<file path="config.mk">
export PLATFORM = asap7
export DESIGN_NAME = serial_adder_ctrl_flat
export DESIGN_NICKNAME = d
export VERILOG_FILES = /design/src/rtl/serial_adder_ctrl_if.sv /design/src/rtl/serial_adder_ctrl.sv /design/src/flat_wrapper.sv
export SDC_FILE = /design/constraint.sdc
export NUM_CORES = 1
export LEC_CHECK = 0
export BUFFER_PORTS_ARGS = -buffer_cell BUFx3_ASAP7_75t_R
export CAP_MARGIN = 20
export CORE_UTILIZATION = 60
export CORNER = TC
export CTS_CLUSTER_DIAMETER = 30
export DETAILED_ROUTE_END_ITERATION = 7
export PLACE_DENSITY = 0.86
export SYNTH_ARGS = -nofsm -noshare
export SYNTH_HDL_FRONTEND = slang
export SYNTH_SLANG_ARGS = --single-unit
export TNS_END_PERCENT = 1
</file>
<file path="constraint.sdc">
# times in ps, capacitances in fF
create_clock -name CLK -period 670 [get_ports CLK]
set_input_delay 67 -clock CLK [delete_from_list [all_inputs] [get_ports CLK]]
set_output_delay 67 -clock CLK [all_outputs]
set_load 5 [all_outputs]
</file>
<file path="src/rtl/serial_adder_ctrl_if.sv">
// serial_adder_ctrl_if
//   Operation request/response bundle for the bit-serial add/subtract
//   sequencer. The requester uses the master modport and the sequencer the
//   slave modport.
//
//   start   operation request, only acted on while the sequencer is idle
//   op      0 = a+b, 1 = a-b, sampled together with start
//   a, b    WIDTH-bit operands, sampled together with start
//   result  WIDTH-bit sum/difference, valid while done is high
//   co      carry out of the MSB (for subtract, 1 = no borrow)
//   v       signed overflow
//   busy    high while an operation is in progress
//   done    one-cycle pulse marking result/co/v valid
`ifndef DATA_WIDTH
`define DATA_WIDTH 32
`endif

interface serial_adder_ctrl_if #(
  parameter int unsigned WIDTH = `DATA_WIDTH
);
  logic             start;
  logic             op;
  logic [WIDTH-1:0] a;
  logic [WIDTH-1:0] b;
  logic [WIDTH-1:0] result;
  logic             co;
  logic             v;
  logic             busy;
  logic             done;

  modport master (
    output start, op, a, b,
    input  result, co, v, busy, done
  );

  modport slave (
    input  start, op, a, b,
    output result, co, v, busy, done
  );
endinterface

</file>
<file path="src/rtl/serial_adder_ctrl.sv">
// serial_adder_ctrl
//   Bit-serial add/subtract sequencer. A single 1-bit full adder is stepped
//   WIDTH times, LSB first, with the carry held in a flip-flop between steps.
//   Operands are latched on a start request seen in IDLE; the result is
//   shifted in from the MSB end and is valid while done pulses.
//
//   Ports:
//     CLK   system clock, rising edge active
//     RST   asynchronous active-low reset
//     bus   serial_adder_ctrl_if slave modport (start/op/a/b in,
//           result/co/v/busy/done out)
//
//   Timing: the start edge E0 moves to RUN, edges E1..EW process bits
//   0..WIDTH-1, the state after EW is FIN (done=1), and edge E(W+1) returns
//   to IDLE. busy is high for exactly WIDTH+1 cycles.
`ifndef DATA_WIDTH
`define DATA_WIDTH 32
`endif

module serial_adder_ctrl #(
  parameter int unsigned WIDTH = `DATA_WIDTH
) (
  input logic              CLK,
  input logic              RST,
  serial_adder_ctrl_if.slave bus
);

  localparam int unsigned CNT_W = (WIDTH > 1) ? $clog2(WIDTH) : 1;
  localparam logic [CNT_W-1:0] CNT_LAST   = CNT_W'(WIDTH - 1);
  localparam logic [CNT_W-1:0] CNT_PENULT = CNT_W'(WIDTH - 2);

  typedef enum logic [1:0] {
    IDLE = 2'd0,
    RUN  = 2'd1,
    FIN  = 2'd2
  } state_t;

  state_t state, state_nxt;

  logic [WIDTH-1:0] sa;
  logic [WIDTH-1:0] sb;
  logic [WIDTH-1:0] res;
  logic             op_q;
  logic             cr;
  logic             cmsb;
  logic [CNT_W-1:0] cnt;
  logic             co_q;
  logic             v_q;
  logic             busy_q;
  logic             done_q;

  logic fa_b;
  logic fa_s;
  logic fa_co;

  // Subtract is a + ~b + 1: b is inverted bit by bit here and the +1 comes
  // from seeding the carry register with op at the start edge.
  assign fa_b = sb[0] ^ op_q;

  full_adder u_fa (
    .a  (sa[0]),
    .b  (fa_b),
    .ci (cr),
    .s  (fa_s),
    .co (fa_co)
  );

  always_ff @(posedge CLK or negedge RST) begin
    if (!RST) begin
      state <= IDLE;
    end else begin
      state <= state_nxt;
    end
  end

  always_comb begin
    state_nxt = state;
    case (state)
      IDLE: if (bus.start) state_nxt = RUN;
      RUN:  if (cnt == CNT_LAST) state_nxt = FIN;
      FIN:  state_nxt = IDLE;
      default: state_nxt = IDLE;
    endcase
  end

  // busy/done are flopped from the next state so they change together with
  // the state register and have no combinational path from the inputs.
  always_ff @(posedge CLK or negedge RST) begin
    if (!RST) begin
      busy_q <= 1'b0;
      done_q <= 1'b0;
    end else begin
      busy_q <= (state_nxt != IDLE);
      done_q <= (state_nxt == FIN);
    end
  end

  always_ff @(posedge CLK or negedge RST) begin
    if (!RST) begin
      sa   <= '0;
      sb   <= '0;
      res  <= '0;
      op_q <= 1'b0;
      cr   <= 1'b0;
      cmsb <= 1'b0;
      cnt  <= '0;
      co_q <= 1'b0;
      v_q  <= 1'b0;
    end else begin
      case (state)
        IDLE: begin
          if (bus.start) begin
            sa   <= bus.a;
            sb   <= bus.b;
            op_q <= bus.op;
            cr   <= bus.op;
            cnt  <= '0;
          end
        end
        RUN: begin
          res <= {fa_s, res[WIDTH-1:1]};
          cr  <= fa_co;
          sa  <= sa >> 1;
          sb  <= sb >> 1;
          cnt <= cnt + CNT_W'(1);
          // Carry out of bit WIDTH-2 is the carry into the MSB.
          if (cnt == CNT_PENULT) begin
            cmsb <= fa_co;
          end
          if (cnt == CNT_LAST) begin
            co_q <= fa_co;
            v_q  <= cmsb ^ fa_co;
          end
        end
        default: ;
      endcase
    end
  end

  assign bus.result = res;
  assign bus.co     = co_q;
  assign bus.v      = v_q;
  assign bus.busy   = busy_q;
  assign bus.done   = done_q;

endmodule

// full_adder
//   1-bit full adder: s = a ^ b ^ ci, co = majority(a, b, ci).
module full_adder (
  input  logic a,
  input  logic b,
  input  logic ci,
  output logic s,
  output logic co
);
  assign s  = a ^ b ^ ci;
  assign co = (a & b) | (a & ci) | (b & ci);
endmodule

</file>
<file path="src/flat_wrapper.sv">
// flat-port wrapper written by rule: the top's interface ports become plain ports
module serial_adder_ctrl_flat 
#(
  parameter int unsigned WIDTH = `DATA_WIDTH
)
  (CLK, RST, bus_start, bus_op, bus_a, bus_b, bus_result, bus_co, bus_v, bus_busy, bus_done);
  serial_adder_ctrl_if #(.WIDTH(WIDTH)) bus_i ();
  input logic CLK;
  input logic RST;
  input wire logic [$bits(bus_i.start)-1:0] bus_start;
  input wire logic [$bits(bus_i.op)-1:0] bus_op;
  input wire logic [$bits(bus_i.a)-1:0] bus_a;
  input wire logic [$bits(bus_i.b)-1:0] bus_b;
  output wire logic [$bits(bus_i.result)-1:0] bus_result;
  output wire logic [$bits(bus_i.co)-1:0] bus_co;
  output wire logic [$bits(bus_i.v)-1:0] bus_v;
  output wire logic [$bits(bus_i.busy)-1:0] bus_busy;
  output wire logic [$bits(bus_i.done)-1:0] bus_done;
  assign bus_i.start = bus_start;
  assign bus_i.op = bus_op;
  assign bus_i.a = bus_a;
  assign bus_i.b = bus_b;
  assign bus_result = bus_i.result;
  assign bus_co = bus_i.co;
  assign bus_v = bus_i.v;
  assign bus_busy = bus_i.busy;
  assign bus_done = bus_i.done;
  serial_adder_ctrl #(.WIDTH(WIDTH)) u_core (.CLK(CLK), .RST(RST), .bus(bus_i));
endmodule
</file>
# After elaboration in Yosys (flattened, before gate mapping)
# Index checks and enable logic that the tools add are counted.
dict set report word_totals {
  output_inout_bits 36
  wordCells 45
  ramBits 0
  latchBits 0
  mem_bits_ro 0
  register_bits 110
  inputBits 68
  memories 0
}
dict set report classes {
  eq_ne 5
  order_cmp 0
  reduce_logical 7
  addsub 1
  n_div 0
  bitwise 9
  n_mul 0
  muxes 11
  shift 0
}
# op count
set ops {}
lappend ops {{32-bit case mux with 2 select lines} 2}
lappend ops {{32-bit 2-to-1 mux} 2}
lappend ops {{5-bit == test, second input constant} 2}
lappend ops {{5-bit case mux with 2 select lines} 1}
lappend ops {{2-bit AND reduction} 4}
lappend ops {{5-bit by 1-bit adder with 5-bit output, second input constant} 1}
lappend ops {{5-bit 2-to-1 mux} 1}
lappend ops {{2-bit 2-to-1 mux} 2}
lappend ops {{2-bit case mux with 2 select lines} 1}
lappend ops {{2-bit nonzero test} 2}
lappend ops {{1-bit bitwise XOR} 4}
lappend ops {{1-bit AND} 3}
lappend ops {{2-bit by 1-bit == test with 1-bit output, second input constant} 1}
lappend ops {{2-bit == test, second input constant} 1}
lappend ops {{2-bit logical NOT} 1}
lappend ops {{2-bit != test, second input constant} 1}
lappend ops {{1-bit OR} 2}
lappend ops {{1-bit case mux with 2 select lines} 1}
lappend ops {{1-bit 2-to-1 mux} 1}

# Longest topological paths before layout
# Gate-level depths: netlist (run 1).
dict set report logic_depth {
  depth_word 5
  mapped_depth 6
  mapped_depth_nobuf 5
}

# Cells and area by module
# From an unflattened synthesis (run 1), not the netlist that was laid out.
dict set report hier_totals {
  cells_unflattened 560
  area_unflattened_um2 80.438
}
# mod n_inst area_per_inst_um2 seq_area_each_um2 cells_per_inst
set by_module_without_submodules {}
lappend by_module_without_submodules {serial_adder_ctrl 1 80.088 41.320 557}
lappend by_module_without_submodules {full_adder 1 0.350 0.000 3}

# Worst setup path after synthesis (run 1)
# OpenSTA, ideal clock, no wires.
dict set report synth_path {
  kind {register -> register}
  from {register u_core.cnt[2]}
  to {register u_core.co_q (netlist: u_core.bus.co)}
  required_ps 642.1
  slack_ps 427.7
  period_less_slack_ps 242.3
  path_stages_with_launch 5
  t_arrival_ps 214.4
  path_buffers 0
  setup_time_ps 27.9
  cell_sequence {DFFASRHQNx1 -> OR3x2 -> OR5x1 -> AND2x2 -> AOI21x1}
}
dict set report synth_via {
  elab_chain_len 2
}
# item line_no
set synth_rtl {}
lappend synth_rtl {{start, declared} serial_adder_ctrl.sv:46} ;# logic [CNT_W-1:0] cnt;
lappend synth_rtl {{start signal, assigned} serial_adder_ctrl.sv:125} ;# cnt <= cnt + CNT_W'(1);
lappend synth_rtl {{5-bit == test} serial_adder_ctrl.sv:130} ;# if (cnt == CNT_LAST) begin
lappend synth_rtl {{2-bit AND reduction (no line)} -}
lappend synth_rtl {{end signal, assigned} serial_adder_ctrl.sv:131} ;# co_q <= fa_co;
lappend synth_rtl {{end, declared} serial_adder_ctrl.sv:47} ;# logic co_q;
# No other way between the ends.
# A chain may end at the register's enable or synchronous reset.

==> summary.txt, run 1 <==
Route
  • First DRT Iteration DRCs: 240
  • Post-route ant nets: 0
  • Via-per-instance ratio: roughly 7
  • Final wirelength: 1.398 mm
  • Via count: roughly 5400
  • DRC Markers: 0
  • Pre-antenna DRT Iters: 3
  • Average routed wire per standard cell: about 1.8 um

CTS
  • Total CTS buffers: 9
  • Post-CTS setup buffer count: 0
  • H-tree depth: 3
  • CTS root buffer: BUFx4
  • Worst-skew pair later-pin latency: 67 ps
  • TritonCTS clock tree: built
  • Num Clock Sinks: about 110
  • Post_cts resized: 0
  • Worst-path clk slew: 32 ps
  • Hold_buf cts: 0
  • CTS max path bufs: 2

Cells and area
  • Area grow syn2layout: 20.72%
  • Fin util: 0.7421
  • Fraction of layout cells with a size suffix above 1: 0.2611
  • NumNets Final: about 740
  • Seq. cell area: about 41 um^2
  • Multi-input logic area: 23.30 um^2
  • FILL cells: roughly 600
  • # diodes: 0
  • Final instance area: ~87 um^2

Synthesis
  • Synth Flop Type: DFFASRHQNx1
  • Netlist cell types: 29
  • Largest family of logic cells by synthesized area: compound AO/OA/AOI/OAI gates
  • Yosys warns: 1
  • Post-synth ARST share: 1.000
  • Post-Synthesis Cells: about 490
  • Synth top area share: 0.5706
  • Syn_area_per_cell: about 0.15 um^2
  • #FFs+latches synth: 109
  • Fraction of the mapped netlist area in simple logic gates: 0.06906
  • Post-synthesis sequential area ratio: 0.5706
  • Synthesized-area fraction occupied by adder cells: 0.002819
  • Compound-Gate Fraction of Synth Area: 0.2432
  • Cell taking the most area after synthesis: DFFASRHQNx1
  • Synth top area cells: DFFASRHQNx1, AO32x1, AO21x1
  • Mapped cell area: 72.42 um^2
  • Xor/xnor cell area share of the yosys netlist: 0.006644

Die
  • Initial Util: 0.6147
  • # IOs: around 100
  • Die area: around 170 um^2
  • Die W: between 10 and 15 um
  • Core Footprint: between 100 and 150 um^2
  • Overall die height: roughly 13 um
  • Row count: 40

Min path
  • Hold endpoint: u_core.sb[31]$_DFFE_PN0P_
  • Hold Crit Start: bus_b[31]
  • Hold Path Stages: 2
  • Hold Path Class: in -> reg

Worst setup path
  • Crit-path max cell delay: 120 ps
  • R2R cell count: 6
  • Flop-to-flop setup slack: 254 ps
  • Crit path max fanout: 66
  • Worst path arrival time: between 400 and 500 ps
  • Worst path slowest cell: OA21x2
  • RR Endpoint: u_core.sb[0]$_DFFE_PN0P_
  • CP Cell Sequence: BUFx3 > NAND3x1 > OA21x2 > INVx1 > NOR2x1 > AO221x1
  • Critical path's top delay family: compound AO/OA/AOI/OAI gates
  • Reg-to-Reg Start: u_core.bus.done$_DFF_PN0_
  • Startpoint types: register
  • Crit. End Element: register
  • CP bufs+invs: 2
  • Critical path origin: u_core.bus.done$_DFF_PN0_
  • Crit path kind: reg -> reg
  • WP data required: 718 ps

Timing
  • RSZ-0062 raised after global routing: false
  • Max-slew violations: 0
  • Crit share post-route: 0.6211
  • F_max: roughly 2.4 GHz
  • Final hold violation count: 0
  • Worst Max-Slew Pin Slew: between 200 and 250 ps
  • Hold_ws: 17.27 ps
  • Final Setup Violations: 0
  • Skew final: between 4 and 5 ps
  • Setup TNS Final: 0 ps
  • Slew headroom: 0.2405
  • Min Tclk post-route: 416.1 ps

Run
  • Max-Cap Viols: 0

Power
  • Internal power: around 0.58 mW
  • Psw: 0.3357 mW
  • Tot Pwr: around 0.9 mW
  • Peak supply drop: between 5000 and 6000 uV
  • Clock power frac: 0.111
  • Power per standard cell area: 10460 nW/um^2
  • Combinational Power Share: 0.516
  • Flop pwr share: 0.373
  • LEAKAGE: between 50 and 60 nW
  • Sw frac: 0.3673

GRT
  • Vias in the first global route: 5032
  • Overall global routing resource usage: 0.1026
  • First-pass GRT wire length: roughly 2.3 mm
  • Largest net degree at the start of global routing: 72
  • Overflow after GRT: 0

Placement
  • Number of buffers added on ports: between 100 and 150
  • Cell Area, Placed: about 86 um^2
  • Gp weighted congestion: between 0.5 and 0.6
  • HPWL Detailed: around 940 um

Outcome
  • Status: finished clean
==> stage by stage <==
| step | std cells | setup slack [ps] |
|---|---|---|
| final | 758 | 253.9 |
| after detailed placement | 742 | 260.3 |
| after global placement | 742 | 269.1 |
| after global routing | 758 | 240.2 |
| after CTS | 758 | 259.0 |
| after floorplan | 593 | 427.7 |
==> cell families (layout without fill, tap and decap cells) <==
logic type	after synthesis	after routing
DFF	109	109
adders and majority gates	1	1
xor gates and xnor gates	3	3
other	1	109
buffers and inverters	145	230
AOI/OAI and AO/OA	171	171
and+or+nand+nor	55	55
==> power groups by stage <==
stage	registers, mW	clock network (mW)	logic (mW)
after floorplan	0.341	0	0.405
after global placement	0.345	0	0.460
after detailed placement	0.347	0	0.470
after CTS	0.341	0.102	0.471
after global routing	0.344	0.107	0.493
final	0.341	0.101	0.472
==> synth_stat cells, types with 2 or more instances <==
| library cell | instances |
|---|---|
| INVx2 | 3 |
| BUFx2 | 25 |
| BUFx6f | 2 |
| NOR2x1 | 2 |
| XOR2x2 | 3 |
| NAND2x1 | 4 |
| OR4x1 | 3 |
| BUFx3 | 10 |
| DFFASRHQNx1 | 109 |
| OR3x1 | 33 |
| AO32x1 | 61 |
| INVx1 | 105 |
| OAI21x1 | 3 |
| AO21x1 | 60 |
| AOI21x1 | 3 |
| AND2x2 | 3 |
| AND3x1 | 4 |
| OA21x2 | 34 |
| AO21x2 | 8 |
==> area by class of cell <==
| type | count | area share |
|---|---|---|
| clock inverters | 3 | 0.002502 |
| inverters | 108 | 0.05454 |
| well taps | 80 | 0.02668 |
| repair buffers | 106 | 0.1061 |
| multi-input cells | 230 | 0.2665 |
| clock buffers | 13 | 0.01651 |
| tie cells | 109 | 0.05454 |
| flip-flops and latches | 109 | 0.4726 |
==> worst max-delay path by stage <==
stage	end	slack (ps)	cells past startpoint
5_1_grt	u_core.sb[0]$_DFFE_PN0P_	240	6
4_1_cts	u_core.sb[0]$_DFFE_PN0P_	259	6
3_3_place_gp	u_core.sb[0]$_DFFE_PN0P_	269	6
6_report	u_core.sb[0]$_DFFE_PN0P_	254	6
2_1_floorplan	u_core.bus.co$_DFFE_PN0P_	428	4
3_5_place_dp	u_core.sb[0]$_DFFE_PN0P_	260	6
==> layer usage <==
| metal | track usage | part of all wire | wire, um | up-vias |
|---|---|---|---|---|
| M1 | - | - | - | 1924 |
| M4 | 0.04188 | 0.16 | 220 | 58 |
| M7 | 0 | 0 | 0 | - |
| M2 | 0.2235 | 0.30 | 420 | 2880 |
| M5 | 0.02521 | 0.031 | 43 | 0 |
| M6 | 0 | 0 | 0 | 0 |
| M3 | 0.2148 | 0.51 | 714 | 496 |
==> layout by cell type (no fill, tap or decap), types with 4 or more instances in the layout <==
| cell type | instances |
|---|---|
| AND3x1 | 4 |
| BUFx4 | 9 |
| AO21x2 | 8 |
| DFFASRHQNx1 | 109 |
| NAND2x1 | 4 |
| TIEHIx1 | 109 |
| OR3x1 | 33 |
| AO32x1 | 61 |
| INVx1 | 105 |
| OA21x2 | 34 |
| BUFx3 | 106 |
| AO21x1 | 60 |
==> sequential cells by signal, indices dropped and copies added (netlist names) <==
signal,flops
u_core.cnt,5
u_core.op_q,1
u_core.bus.busy,1
u_core.bus.result,32
u_core.bus.v,1
u_core.state,1
u_core.cr,1
u_core.sb,32
u_core.sa,32
u_core.bus.co,1
u_core.bus.done,1
u_core.cmsb,1
No activity file was read; power rests on OpenSTA's default activity.
==> inputs of run 2 (changes only) <==
- CORE_UTILIZATION: 60 -> 51
- PLACE_DENSITY: 0.86 -> 0.78
- clock period: 670 -> 380 ps (I/O delays scaled with it)
==> run 2 against run 1 <==
  * First-iteration DRC count grew 30%
  * Setup slack got worse by 190 ps
  * Worst hold slack got worse by 17 ps
  * Cell count rose by 10%
  * Via count grew 5.2%
  * Global-route usage decreased by 0.97 points
  * Critical path depth is 3 lower
  * Non-clock buffer count up 72
  * Critical path type unchanged
==> summary.txt, run 2 (synthesis results as in run 1) <==
Outcome
  • Status: finished clean

CTS
  • Post-CTS setup buffer count: 0 (unchanged)
  • TritonCTS clock tree: built
  • Post_cts resized: 0 (unchanged)
  • Worst-path clk slew: 30 ps (-2 ps)
  • CTS max path bufs: 2 (unchanged)
  • Worst-skew pair later-pin latency: 67 ps (about the same)
  • CTS root buffer: BUFx4
  • H-tree depth: 3 (unchanged)
  • Num Clock Sinks: 109 (unchanged)
  • Total CTS buffers: 9 (unchanged)

Timing
  • F_max: 3.149 GHz (+31%)
  • RSZ-0062 raised after global routing: false
  • Worst Max-Slew Pin Slew: 208.4 ps (-34.63 ps)
  • Slew headroom: 0.3487 (+0.1082)
  • Crit share post-route: 0.8356 (+0.2146)
  • Post-route setup slack: 62.47 ps (-191.4 ps)
  • Final hold violation count: 0 (unchanged)
  • Skew final: 4.743 ps (-0.1851 ps)
  • Final Setup Violations: 0 (unchanged)
  • Min Tclk post-route: 317.5 ps (-98.58 ps)
  • Setup TNS Final: 0 ps (unchanged)
  • Max-slew violations: 0 (unchanged)

Die
  • Die area: 193.7 um^2 (+15%)
  • # IOs: 104 (unchanged)
  • Die W: 13.92 um (+7.2%)
  • Overall die height: 13.92 um (+7.2%)
  • Core Footprint: 137.9 um^2 (+17%)
  • Row count: 43 (+7.5%)
  • Initial Util: 0.5251 (-0.08968)

Cells and area
  • NumNets Final: 814 (+9.7%)
  • Area grow syn2layout: 28.41%
  • Most frequent cells in the layout: DFFASRHQNx1, TIEHIx1, BUFx3
  • Fraction of layout cells with a size suffix above 1: 0.3320 (+0.07094)
  • # diodes: 0 (unchanged)

Worst setup path
  • Startpoint types: register
  • Flop-to-flop setup slack: 62 ps (-191 ps)
  • Crit path kind: reg -> reg
  • RR Endpoint: u_core.bus.result[1]$_DFFE_PN0P_
  • Reg-to-Reg Start: u_core.bus.done$_DFF_PN0_
  • R2R cell count: 3 (-3)
  • Crit path max fanout: 64 (-3.0%)
  • Worst path arrival time: 367 ps (-98 ps)
  • Crit. End Element: register
  • WP data required: 429 ps (-289 ps)

Run
  • Max-Cap Viols: 0 (unchanged)

Min path
  • Hold Path Class: in -> async

Route
  • First DRT Iteration DRCs: 311 (+30%)
  • Via-per-instance ratio: 6.744 (-4.6%)
  • Via count: 5638 (+5.2%)
  • Pre-antenna DRT Iters: 6 (+3)
  • Post-route ant nets: 0 (unchanged)
  • DRC Markers: 0 (unchanged)
  • Final wirelength: 1.467 mm (+4.9%)
  • Average routed wire per standard cell: 1.755 um (-4.9%)

Placement
  • HPWL Detailed: 946.2 um (+0.33%)
  • Setup WS pre-CTS: 63.36 ps (-197.0 ps)
  • Number of buffers added on ports: 103 (unchanged)
  • Gp weighted congestion: 0.5344 (-7.2%)

Power
  • LEAKAGE: 62.65 nW (+10%)
  • Power per standard cell area: 17370 nW/um^2 (+66%)
  • Peak supply drop: 6293 uV (+19%)
  • Tot Pwr: 1.615 mW (+77%)

GRT
  • Vias in the first global route: 5211 (+3.6%)
  • First-pass GRT wire length: 2.351 mm (+3.6%)
  • Largest net degree at the start of global routing: 65 (-9.7%)
  • Overflow after GRT: 0 (unchanged)
  • Overall global routing resource usage: 0.09285 (-0.009744)
==> run 2: cell type report <==
class / instances / area [um^2]
multi-input cells: 230 / 23.30
repair buffers: 178 / 14.87
flip-flops and latches: 109 / 41.32
fillers: 694 / 44.94
clock inverters: 6 / 0.4666
tie cells: 109 / 4.768
well taps: 86 / 2.508
clock buffers: 10 / 0.9914
inverters: 108 / 4.768
==> run 2: timing repair <==
action | CTS | global route
endpoints found under the setup margin | 0 | 0
endpoints found under the hold margin | 54 | 28
hold buffers | 40 | 28
==> run 2: power by group <==
part	leakage [nW]	switching [mW]	internal, mW
Sequential	18.9	0.0571	0.543
Clock	1.65	0.111	0.0525
Combinational	42.1	0.431	0.419
==> run 2: metrics by stage <==
stage | cells | instance area [um^2] | hold slack, ps | util
detailed placement | 752 | 86.58 | 60.42 | 0.6277
finish | 836 | 92.99 | 0.08836 | 0.6742
floorplan | 593 | 77.14 | 16.84 | -
global placement | 752 | 86.58 | 59.71 | 0.6277
CTS | 808 | 90.95 | 0.01645 | 0.6594
global route | 836 | 92.99 | 1.437 | 0.6742
==> run 2: how the worst max path moves through the flow <==
stage,startpoint,to,slack (ps),depth (start not counted)
global route,u_core.bus.done$_DFF_PN0_,u_core.cnt[1]$_DFFE_PN0P_,47,4
detailed placement,u_core.bus.done$_DFF_PN0_,u_core.cnt[1]$_DFFE_PN0P_,63,4
floorplan,u_core.cnt[2]$_DFFE_PN0P_,u_core.bus.co$_DFFE_PN0P_,138,4
CTS,u_core.bus.done$_DFF_PN0_,u_core.cnt[1]$_DFFE_PN0P_,60,4
global placement,u_core.bus.done$_DFF_PN0_,u_core.cnt[1]$_DFFE_PN0P_,72,4
finish,u_core.bus.done$_DFF_PN0_,u_core.bus.result[1]$_DFFE_PN0P_,62,3
==> run 2: routing by layer <==
| layer | vias up | part of all wire | GRT usage | routed length, um |
|---|---|---|---|---|
| M7 | - | 0 | 0 | 0 |
| M6 | 0 | 0 | 0 | 0 |
| M5 | 0 | 0.043 | 0.03446 | 63 |
| M4 | 59 | 0.13 | 0.03016 | 191 |
| M3 | 489 | 0.50 | 0.1909 | 738 |
| M2 | 3022 | 0.32 | 0.2011 | 473 |
| M1 | 2068 | - | - | - |
==> run 2: worst max-delay path, cell delays in order, from the launching register on <==
cell and delay [ps]:
DFFASRHQNx1 78, BUFx3 75, AND2x2 88, OA21x2 43
